[config.mk]
export PLATFORM = ihp-sg13g2
export DESIGN_NAME = tff_counter
export DESIGN_NICKNAME = d
export VERILOG_FILES = /design/src/rtl/tff_counter.sv
export SDC_FILE = /design/constraint.sdc
export NUM_CORES = 1
export LEC_CHECK = 0
export ABC_AREA = 0
export BUFFER_PORTS_ARGS = -buffer_cell sg13g2_buf_4
export CORE_ASPECT_RATIO = 2
export CORE_MARGIN = 22
export CORE_UTILIZATION = 38
export CTS_CLUSTER_SIZE = 6
export DETAILED_ROUTE_END_ITERATION = 7
export PLACE_DENSITY = 0.69
export SYNTH_ARGS = -nofsm -noshare
export SYNTH_HDL_FRONTEND = slang
export SYNTH_SLANG_ARGS = --single-unit
[constraint.sdc]
create_clock -name clk -period 2.9 [get_ports clk]
set_input_delay 0.58 -clock clk [delete_from_list [all_inputs] [get_ports clk]]
set_output_delay 0.58 -clock clk [all_outputs]
set_load 0.005 [all_outputs]
[src/rtl/tff_counter.sv]
// tff_counter: synchronous up/down counter whose state is updated through a
// T-flip-flop toggle mask. Every edge computes the next count, flips exactly
// the bits that differ (q ^ t), and reports the mask that was applied.
//
// Parameters
//   WIDTH      counter width in bits (>= 2)
//   RESET_VAL  value loaded into q by clr
//
// Ports
//   clk      clock; all state updates on the rising edge
//   clr      synchronous active-high reset; overrides every other input
//   en       count enable
//   up_dn    1 = count up, 0 = count down
//   ld       synchronous load of ld_val (beats counting)
//   ld_val   load value; may exceed mod_max
//   mod_max  top of the count range (counts over 0..mod_max)
//   sat      1 = saturate at the range boundary, 0 = wrap
//   ovf_clr  clears the sticky ovf flag
//   q        current count
//   tc       one-cycle pulse after each boundary-event edge
//   ovf      sticky boundary flag
//   toggles  mask of q bits flipped on the last edge
module tff_counter #(
  parameter int unsigned      WIDTH     = 8,
  parameter logic [WIDTH-1:0] RESET_VAL = '0
) (
  input  logic             clk,
  input  logic             clr,
  input  logic             en,
  input  logic             up_dn,
  input  logic             ld,
  input  logic [WIDTH-1:0] ld_val,
  input  logic [WIDTH-1:0] mod_max,
  input  logic             sat,
  input  logic             ovf_clr,
  output logic [WIDTH-1:0] q,
  output logic             tc,
  output logic             ovf,
  output logic [WIDTH-1:0] toggles
);

  localparam logic [WIDTH-1:0] One = WIDTH'(1);

  logic [WIDTH-1:0] q_q, toggles_q;
  logic             tc_q, ovf_q;

  logic [WIDTH-1:0] next_val;  // target count for this edge
  logic [WIDTH-1:0] t;         // toggle mask applied to q_q
  logic             boundary;  // a step hit the range boundary

  always_comb begin
    next_val = q_q;
    boundary = 1'b0;
    if (ld) begin
      next_val = ld_val;
    end else if (en) begin
      if (up_dn) begin
        // q above mod_max also counts as a boundary when counting up
        if (q_q < mod_max) begin
          next_val = q_q + One;
        end else begin
          boundary = 1'b1;
          next_val = sat ? mod_max : '0;
        end
      end else begin
        // Down-count is unrestricted by mod_max unless q is already 0
        if (q_q != '0) begin
          next_val = q_q - One;
        end else begin
          boundary = 1'b1;
          next_val = sat ? '0 : mod_max;
        end
      end
    end
    t = q_q ^ next_val;
  end

  always_ff @(posedge clk) begin
    if (clr) begin
      q_q       <= RESET_VAL;
      tc_q      <= 1'b0;
      ovf_q     <= 1'b0;
      toggles_q <= '0;
    end else begin
      q_q       <= q_q ^ t;
      toggles_q <= t;
      tc_q      <= boundary;
      // Set wins over a coincident clear
      ovf_q     <= boundary | (ovf_q & ~ovf_clr);
    end
  end

  assign q       = q_q;
  assign tc      = tc_q;
  assign ovf     = ovf_q;
  assign toggles = toggles_q;

endmodule

# ---- Word level (Yosys, flattened, before mapping)
# Cells that the tools add are included.
dict set report word_totals {
  wordCells 25
  ff_bits 18
  output_inout_bits 18
}
dict set report classes {
  mux 12
  add_sub_neg 2
  order_cmp 1
  bitwise_logic 5
  reduce_logical 1
}
# cell count
set op_table {}
lappend op_table {{8-bit 2-to-1 mux} 7}
lappend op_table {{8-bit XOR} 2}
lappend op_table {{8-bit by 1-bit adder with 8-bit output, second input constant} 1}
lappend op_table {{8-bit < comparator} 1}
lappend op_table {{8-bit nonzero test} 1}
lappend op_table {{8-bit by 1-bit subtractor with 8-bit output, second input constant} 1}
lappend op_table {{1-bit 2-to-1 mux} 5}
lappend op_table {{1-bit bitwise AND} 1}
lappend op_table {{1-bit inverter} 1}
lappend op_table {{1-bit OR} 1}

# ---- Depth between registers and ports, before layout
# Gate-level depths: netlist of run 1.
dict set report depth {
  depth_word 7
  mapped_depth 10
  mapped_depth_nobuf 8
}

# ---- Worst setup path before layout of run 1
# Ideal clock, no wire load.
dict set report synth_path {
  kind {input to register}
  from {input mod_max[0]}
  to {register toggles_q[2] (netlist: toggles[2])}
  cell_stages 9
  required_time_ns 2.776
  slack_ns 1.104
  setup_ns 0.124
  t_arrival_ns 1.671
  cell_sequence {nor2b_1 > o21ai_1 > a221oi_1 > a22oi_1 > buf_4 > o21ai_1 > a221oi_1 > or4_1 > a21oi_2}
}
dict set report synth_between {
  elab_chain_len 6
}
# element line
set synth_lines {}
lappend synth_lines {{start, declared} 33} ;# input logic [WIDTH-1:0] mod_max,
lappend synth_lines {{8-bit < comparator} 59} ;# if (q_q < mod_max) begin
lappend synth_lines {{8-bit 2-to-1 mux} 59}
lappend synth_lines {{8-bit 2-to-1 mux} 57} ;# if (up_dn) begin
lappend synth_lines {{8-bit 2-to-1 mux} 56} ;# end else if (en) begin
lappend synth_lines {{8-bit 2-to-1 mux} 54} ;# if (ld) begin
lappend synth_lines {{8-bit XOR} 75} ;# t = q_q ^ next_val;
lappend synth_lines {{end signal, assigned} 86} ;# toggles_q <= t;
lappend synth_lines {{end, declared} 44} ;# logic [WIDTH-1:0] q_q, toggles_q;
# No other way between the ends.
# A chain may end at the register's enable or synchronous reset.

# ---- Worst setup path after layout of run 1
# Ends and elaborated chain as after synthesis.

==> flow_summary.toml, run 1 <==
[die]
coreArea_sq_um = 7490
ios = 41
nWellTaps = 0
dieArea_sq_um = 17900
dieHeight_um = 168
num_rows = 32
die_w_um = 106
initial_core_util = 0.393

[power]
p_int_uw = 512
power_frac_seq = 0.547
ir_drop_v = 0.000883
switching_power_uw = 169
total_power_uw = 681
p_leak_nw = 250
pwr-share-clk = 0.192
combinationalPowerShare = 0.261
p_sw_frac = 0.248
powerDensity_nw_per_um2 = 184

[clock_tree]
cts_buffers = 5
cts_sinks = 18
cts-root-buf = "buf_4"
clkTransAtPathRegs_ns = 0.04
cts_tree = "built"
post_cts.repair.setup_buffers = 0
cts_resized = 0
htree_num_levels = 2
clk_latency_ns = 0.19
clk_path_buf_depth = 2
cts_hold_repair.buffers = 0

[timing]
tightest_slew_ns = 0.373
hold_violations = 0
drv_fanout = 0
setup_ws_ns = 0.989
fin_crit_ns = 1.91
maxSlewViolCount = 0
rsz0062_at_grt = "no"
tns_ns = 0
setup_viol = 0
fmax_mhz = 523
skew_ns = 0.00217
relSlewSlack = 0.851
fin_crit_sh = 0.659

[setup_path]
cp_max_fo = 6
critPathSlowestCell = "o21ai_1"
worstSetupStartpointType = "input port"
worstPathCellList = "buf_4 -> nor2b_1 -> o21ai_1 -> a221oi_1 -> a22oi_1 -> o21ai_1 -> a221oi_1 -> or4_1 -> a21oi_2"
rr_endpoint = "toggles[2]"
criticalPathCategory = "input port to register"
slowest_delay_ns = 0.35
ff2ff_path_depth = 9
path_buf_inv = 1
path_depth = 9
r2r_setup_slack_ns = 1.02
path_delay_family = "compound AO/OA/AOI/OAI gates"
rr_startpoint = "q[6]"
worstPathRequired_ns = 2.97
end_kind = "register"
arrival_ns = 1.98

[synth]
synthMuxAreaShare = 0.0185
synthSimpleGateAreaFrac = 0.316
yosys.cell_types.count = 33
synth_area_sq_um = 2940
syn_inst = 229
synth-compound-area-share = 0.227
syn_avg_cell_area_sq_um = 12.9
synth-xor-area-share = 0.0493
ys_dominant_reg_cell = "dfrbpq_1"
ys_seq_area_frac = 0.300
synth_seq_cells = 18
synth_comb_area_leader = "simple AND/OR/NAND/NOR gates"
yosysWarnings = 1

[drt]
routed_via_density = 6.30
ant_nets = 0
drtIter0Drc = 139
first_pass_iters = 4
totalWireLength_um = 7230
via_count = 1877
drc = 0
wire_per_inst_um = 24.3

[final_layout]
n_fill_cell = 486
n_antenna_cell = 0
drive_gt1_frac = 0.161
fin_area_sq_um = 3700
final_util = 0.493
fin_nets = 321
area_delta_synth_final_pct = 25.6

[grt]
grt_max_degree = 9
grt_pass1_wl_um = 11100
first_global_vias = 1714
antenna_found_initial = 0
grt_util_all_layers = 0.0585
grt_overflow = 0

[run]
maxCapViolCount = 0

[status]
outcome = "completed"

[placed_design]
pre_cts_ws_ns = 0.836
io_buffers = 40
place.gp.congestion = 0.480
dp_hpwl_um = 5990
place_area_sq_um = 3610

[worst_hold_path]
hp-start = "ovf"
hold_path_end = "ovf"
hp-class = "register to register"
hold_path_depth = 2
-- logic make-up after synthesis --
group / after synthesis
AND/OR/NAND/NOR: 105
AO/OA/AOI/OAI: 63
buffers and inverters: 29
flip-flops: 18
XOR/XNOR: 10
multiplexers: 3
other: 1
-- power by group through the flow --
stage	clock (mW)	sequential [mW]	combinational [mW]
floorplan	0	0.374	0.112
global placement	0	0.376	0.175
detailed placement	0	0.377	0.177
CTS	0.133	0.373	0.178
global route	0.144	0.374	0.195
finish	0.130	0.373	0.178
-- cells in the mapped netlist (5+ instances only) --
cell type | instances | share of area
a21o_1 | 7 | 0.030
a21oi_1 | 22 | 0.068
a221oi_1 | 10 | 0.049
a22oi_1 | 6 | 0.022
and2_1 | 6 | 0.018
buf_1 | 7 | 0.017
dfrbpq_1 | 18 | 0.30
inv_1 | 16 | 0.030
nand2_1 | 19 | 0.047
nand2b_1 | 10 | 0.031
nand3_1 | 9 | 0.028
nor2_1 | 21 | 0.052
nor2b_1 | 5 | 0.015
nor3_1 | 17 | 0.052
o21ai_1 | 17 | 0.052
xnor2_1 | 9 | 0.044
-- cells in the final DEF, fill, tap and decap left out --
cell type  instances
buf_4             45
a21oi_1           22
nor2_1            21
nand2_1           19
inv_1             18
dfrbpq_1          18
tiehi             18
nor3_1            17
o21ai_1           17
buf_1             17
nand2b_1          10
a221oi_1          10
nand3_1            9
xnor2_1            9
a21o_1             7
and2_1             6
a22oi_1            6
nor2b_1            5
mux2_1             3
nor4_1             3
nand3b_1           3
nand4_1            3
or3_1              3
or2_1              2
or4_1              2
inv_4              1
nor2_2             1
xor2_1             1
a21oi_2            1
and4_1             1
-- per-layer routing --
layer   part of all wire  GRT usage  routed length, um  vias up
Metal5                 0          0                  0        -
Metal4             0.088          0                639        0
Metal3              0.35     0.0689               2530      100
Metal2              0.56      0.178               4060      834
Metal1                 -          -                  -      943
-- layout make-up --
type / count / area (sq um) / share of cell area
multi-input combinational: 181 / 1800 / 0.487
sequential: 18 / 882 / 0.239
timing repair buffer: 57 / 704 / 0.190
tie: 18 / 131 / 0.0353
inverter: 17 / 98.0 / 0.0265
clock buffer: 5 / 72.6 / 0.0196
clock inverter: 2 / 10.9 / 0.00295
-- how the worst max path moves through the flow --
stage,start,slack (ns),end
3_3_place_gp,mod_max[0],0.89,toggles[2]
5_1_grt,q[6],0.87,toggles[2]
6_report,mod_max[0],0.99,toggles[2]
2_1_floorplan,mod_max[0],1.10,toggles[2]
4_1_cts,mod_max[4],1.03,toggles[2]
3_5_place_dp,mod_max[0],0.84,toggles[2]
-- state kept, by name (all words and copies together), names as in the netlist --
register and count:
q 8, tc 1, toggles 8, ovf 1
-- worst min-delay path, cell delays in order, from the launching register on --
cell      delay, ns
dfrbpq_1       0.18
nand2b_1       0.04
a21oi_1        0.05
-- through the flow --
stage,hold slack [ns],instances
2_1_floorplan,0.290,246
3_3_place_gp,0.290,291
3_5_place_dp,0.299,291
4_1_cts,0.311,298
5_1_grt,0.328,298
6_report,0.308,298
No activity file was read; power rests on OpenSTA's default activity.
==> inputs of run 2 (changes only) <==
- clock period: 2.9 -> 1.8 ns (I/O delays scaled with it)
==> run 2 against run 1 <==
Via count down 1.8%. Sequential share of layout area down 0.29 points. Non-clock buffer count up 6. Sequential power up 61%. Routed wire length up 2.2%. Highest routed layer unchanged.
==> flow_summary.toml, run 2 (synthesized netlist as in run 1, its figures left out) <==
[status]
outcome = "completed"

[die]
initial_core_util = 0.393
dieHeight_um = 168
die_w_um = 106
dieArea_sq_um = 17900
ios = 41
coreArea_sq_um = 7490
nWellTaps = 0
num_rows = 32

[power]
p_sw_frac = 0.248
pwr-share-clk = 0.191
p_int_uw = 828
ir_drop_v = 0.00335
switching_power_uw = 273
power_frac_seq = 0.547
powerDensity_nw_per_um2 = 295
combinationalPowerShare = 0.262
p_leak_nw = 247

[drt]
routed_via_density = 6.07
drc = 0
totalWireLength_um = 7390
wire_per_inst_um = 24.3
drtIter0Drc = 145
ant_nets = 0
via_count = 1844
first_pass_iters = 4

[clock_tree]
cts-root-buf = "buf_4"
cts_tree = "built"
cts_hold_repair.buffers = 0
clk_path_buf_depth = 2
clkTransAtPathRegs_ns = 0.04
cts_sinks = 18
clk_latency_ns = 0.19
cts_buffers = 5
cts_resized = 0
htree_num_levels = 2
post_cts.repair.setup_buffers = 0

[timing]
rsz0062_at_grt = "no"
maxSlewViolCount = 0
tightest_slew_ns = 0.297
setup_viol = 0
fin_crit_ns = 1.65
hold_violations = 0
drv_fanout = 0
tns_ns = 0
skew_ns = 0.00773
fmax_mhz = 604
relSlewSlack = 0.881
fin_crit_sh = 0.919

[grt]
grt_pass1_wl_um = 11600
first_global_vias = 1761
grt_max_degree = 9
grt_util_all_layers = 0.0603
grt_overflow = 0
antenna_found_initial = 0

[setup_path]
criticalPathCategory = "register to register"
end_kind = "register"
worstPathRequired_ns = 1.86
arrival_ns = 1.72
worstSetupStartpointType = "register"
cp_max_fo = 7

[placed_design]
place.gp.congestion = 0.478
dp_hpwl_um = 6200
io_buffers = 40
dp.cells = 297

[final_layout]
n_antenna_cell = 0
final_util = 0.500
area_delta_synth_final_pct = 27.1
layoutNonFillerInstCount = 304
fin_nets = 327
mostFrequentLayoutCell = "buf_4"
drive_gt1_frac = 0.161
final_cell_mix = "buf_4 (45), a21oi_1 (22), buf_1 (22), nor2_1 (21), nand2_1 (19)"

[worst_hold_path]
hp-class = "register to register"

[run]
maxCapViolCount = 0
==> run 2: final cells by class <==
type	instances	area, sq um
fill	482	3750
multi-input combinational	181	1800
sequential	18	882
timing repair buffer	63	749
tie	18	131
inverter	17	98.0
clock buffer	5	72.6
clock inverter	2	10.9
==> run 2: worst max-delay path: stages, from the launching register on <==
cell	delay [ns]
dfrbpq_1	0.28
buf_1	0.17
nand2b_1	0.10
o21ai_1	0.10
nand2_1	0.06
a22oi_1	0.11
buf_2	0.13
a21o_1	0.17
a221oi_1	0.13
or4_1	0.22
a21oi_2	0.06
==> run 2: final timing paths <==
check / startpoint / endpoint / slack [ns] / cells after the start
worst max-delay path: q[2] / toggles[2] / 0.15 / 10
worst min-delay path: ovf / ovf / 0.30 / 2
worst max register to register: q[2] / toggles[2] / 0.15 / 10
worst min register to register: ovf / ovf / 0.30 / 2
==> run 2: metal layers <==
metal,part of all wire,global-route usage,up-vias,wire length [um]
Metal2,0.57,0.186,808,4250
Metal4,0.097,0.00135,0,719
Metal5,0,0,-,0
Metal1,-,-,956,-
Metal3,0.33,0.0678,80,2430
==> run 2: power groups by stage <==
stage / clock, mW / combinational [mW] / sequential, mW
final: 0.211 / 0.288 / 0.602
after global routing: 0.233 / 0.319 / 0.606
after CTS: 0.220 / 0.290 / 0.603
after detailed placement: 0 / 0.289 / 0.610
after global placement: 0 / 0.286 / 0.610
after floorplan: 0 / 0.180 / 0.603
==> run 2: stage by stage <==
step | hold slack, ns | total power, mW | instance area (sq um) | setup WS (ns)
after floorplan | 0.290 | 0.783 | 3070 | 0.224
after global placement | 0.290 | 0.896 | 3660 | 0.0721
after detailed placement | 0.292 | 0.898 | 3660 | 0.0557
after CTS | 0.304 | 1.11 | 3740 | 0.155
after global routing | 0.300 | 1.16 | 3740 | 0.0140
final | 0.300 | 1.10 | 3740 | 0.145
==> inputs of run 3 (changes only) <==
- BUFFER_PORTS_ARGS: -buffer_cell sg13g2_buf_4 -> -buffer_cell sg13g2_buf_1
- PLACE_DENSITY: 0.69 -> 0.71
- clock period: 1.8 -> 1.5 ns (I/O delays scaled with it)
==> run 3 against run 2 <==
Flip-flop and latch count stayed put. Combinational power rose by 32%. Core utilization is 3.2 points higher. Global-route usage is 0.12 points higher. Sequential share of layout area down 1.3 points. Final cell count increased by 19%. Critical endpoint unchanged. Clock-buffer cell count is the same. Die area did not move. Sequential power rose by 19%.
==> flow_summary.toml, run 3 (synthesized netlist as in run 1, its figures left out) <==
[timing]
drv_fanout = 0
fin_crit_sh = 0.992
fmax_mhz = 672
relSlewSlack = 0.902
maxSlewViolCount = 0
setup_ws_ns = 0.0127
tightest_slew_ns = 0.247
setup_viol = 0
fin_crit_ns = 1.49
hold_violations = 0
rsz0062_at_grt = "yes"
skew_ns = 0.00674

[placed_design]
dp_hpwl_um = 6430
io_buffers = 40
pre_cts_ws_ns = -0.191
place.gp.congestion = 0.473

[power]
powerDensity_nw_per_um2 = 340
ir_drop_v = 0.00217
total_power_mw = 1.35
p_leak_nw = 227

[setup_path]
worstPathRequired_ns = 1.57
cp_max_fo = 4
worstSetupStartpointType = "register"
end_kind = "register"
criticalPathCategory = "register to register"
arrival_ns = 1.55
r2r_setup_slack_ns = 0.01

[clock_tree]
clk_latency_ns = 0.19
cts_tree = "built"
clkTransAtPathRegs_ns = 0.04
cts_sinks = 18
cts_hold_repair.buffers = 0
cts-root-buf = "buf_4"
htree_num_levels = 2
clk_path_buf_depth = 2
cts_buffers = 5

[grt]
grt_max_degree = 9
antenna_found_initial = 0
grt_overflow = 0
grt_util_all_layers = 0.0615
grt_pass1_wl_um = 11700
first_global_vias = 1831

[drt]
routed-wl-metal4_um = 574
wire_per_inst_um = 21.5
routedLengthmetal2_um = 4590
via_count = 2008
drtIter0Drc = 180
routed_via_density = 5.56
wl_metal3_um = 2580
totalWireLength_um = 7750
first_pass_iters = 4
ant_nets = 0
drc = 0

[die]
dieArea_sq_um = 17900
initial_core_util = 0.393
num_rows = 32
dieHeight_um = 168
coreArea_sq_um = 7490
nWellTaps = 0
ios = 41
die_w_um = 106

[final_layout]
drive_gt1_frac = 0.0970
n_fill_cell = 483
area_delta_synth_final_pct = 35.4
fin_nets = 384
mostFrequentLayoutCell = "buf_1"
final_cell_mix = "buf_1 (107), nor2_1 (20), a21oi_1 (20), inv_1 (18), tiehi (18)"
n_antenna_cell = 0

[worst_hold_path]
hp-class = "input port to register"

[run]
maxCapViolCount = 0

[status]
outcome = "completed"
-- run 3: worst max-delay path, cell delays in order, from the launching register on --
cell and delay (ns):
dfrbpq_2 0.22, xor2_1 0.12, a221oi_1 0.05, a221oi_1 0.17, a22oi_1 0.14, o21ai_1 0.19, a221oi_1 0.18, or4_1 0.23
a21oi_2 0.06
-- run 3: final cells by class --
cell class                      instances  area, sq um  area share
Tie cell                               18          131      0.0328
Clock inverter                          2         10.9     0.00273
Timing Repair Buffer                  120          924       0.232
Sequential cell                        18          889       0.223
Clock buffer                            5         72.6      0.0182
Multi-Input combinational cell        181         1860       0.467
Inverter                               17         98.0      0.0246
-- run 3: routing by layer --
layer,up-vias,share of wire,GRT usage
Metal5,-,0,0
Metal4,0,0.074,0.00216
Metal3,86,0.33,0.0693
Metal2,855,0.59,0.189
Metal1,1067,-,-
-- run 3: report_power, final --
| group | internal [mW] | switching (mW) |
|---|---|---|
| Clock | 0.127 | 0.126 |
| Combinational | 0.176 | 0.205 |
| Sequential | 0.701 | 0.0177 |
-- run 3: final timing paths --
kind	start	to	cells after the start
max reg2reg	q[2]	toggles[2]	8
min	clr	ovf	2
min reg2reg	ovf	ovf	2
max	q[2]	toggles[2]	8
-- run 3: through the flow --
stage,hold slack [ns],utilization,TNS (ns),cell area (sq um),instances
final,0.291,0.532,0,3980,361
after global routing,0.290,0.532,-0.851,3980,361
after CTS,0.281,0.519,0,3890,359
after detailed placement,0.295,0.504,-2.59,3780,351
after global placement,0.288,0.504,-2.22,3780,351
after floorplan,0.290,-,-0.0123,3070,246
-- run 3: what timing repair did --
action | CTS | global route
resized for setup | 6 | 12
pin swaps | 3 | 23
setup buffers | 1 | 2
setup endpoints to repair | 8 | 18
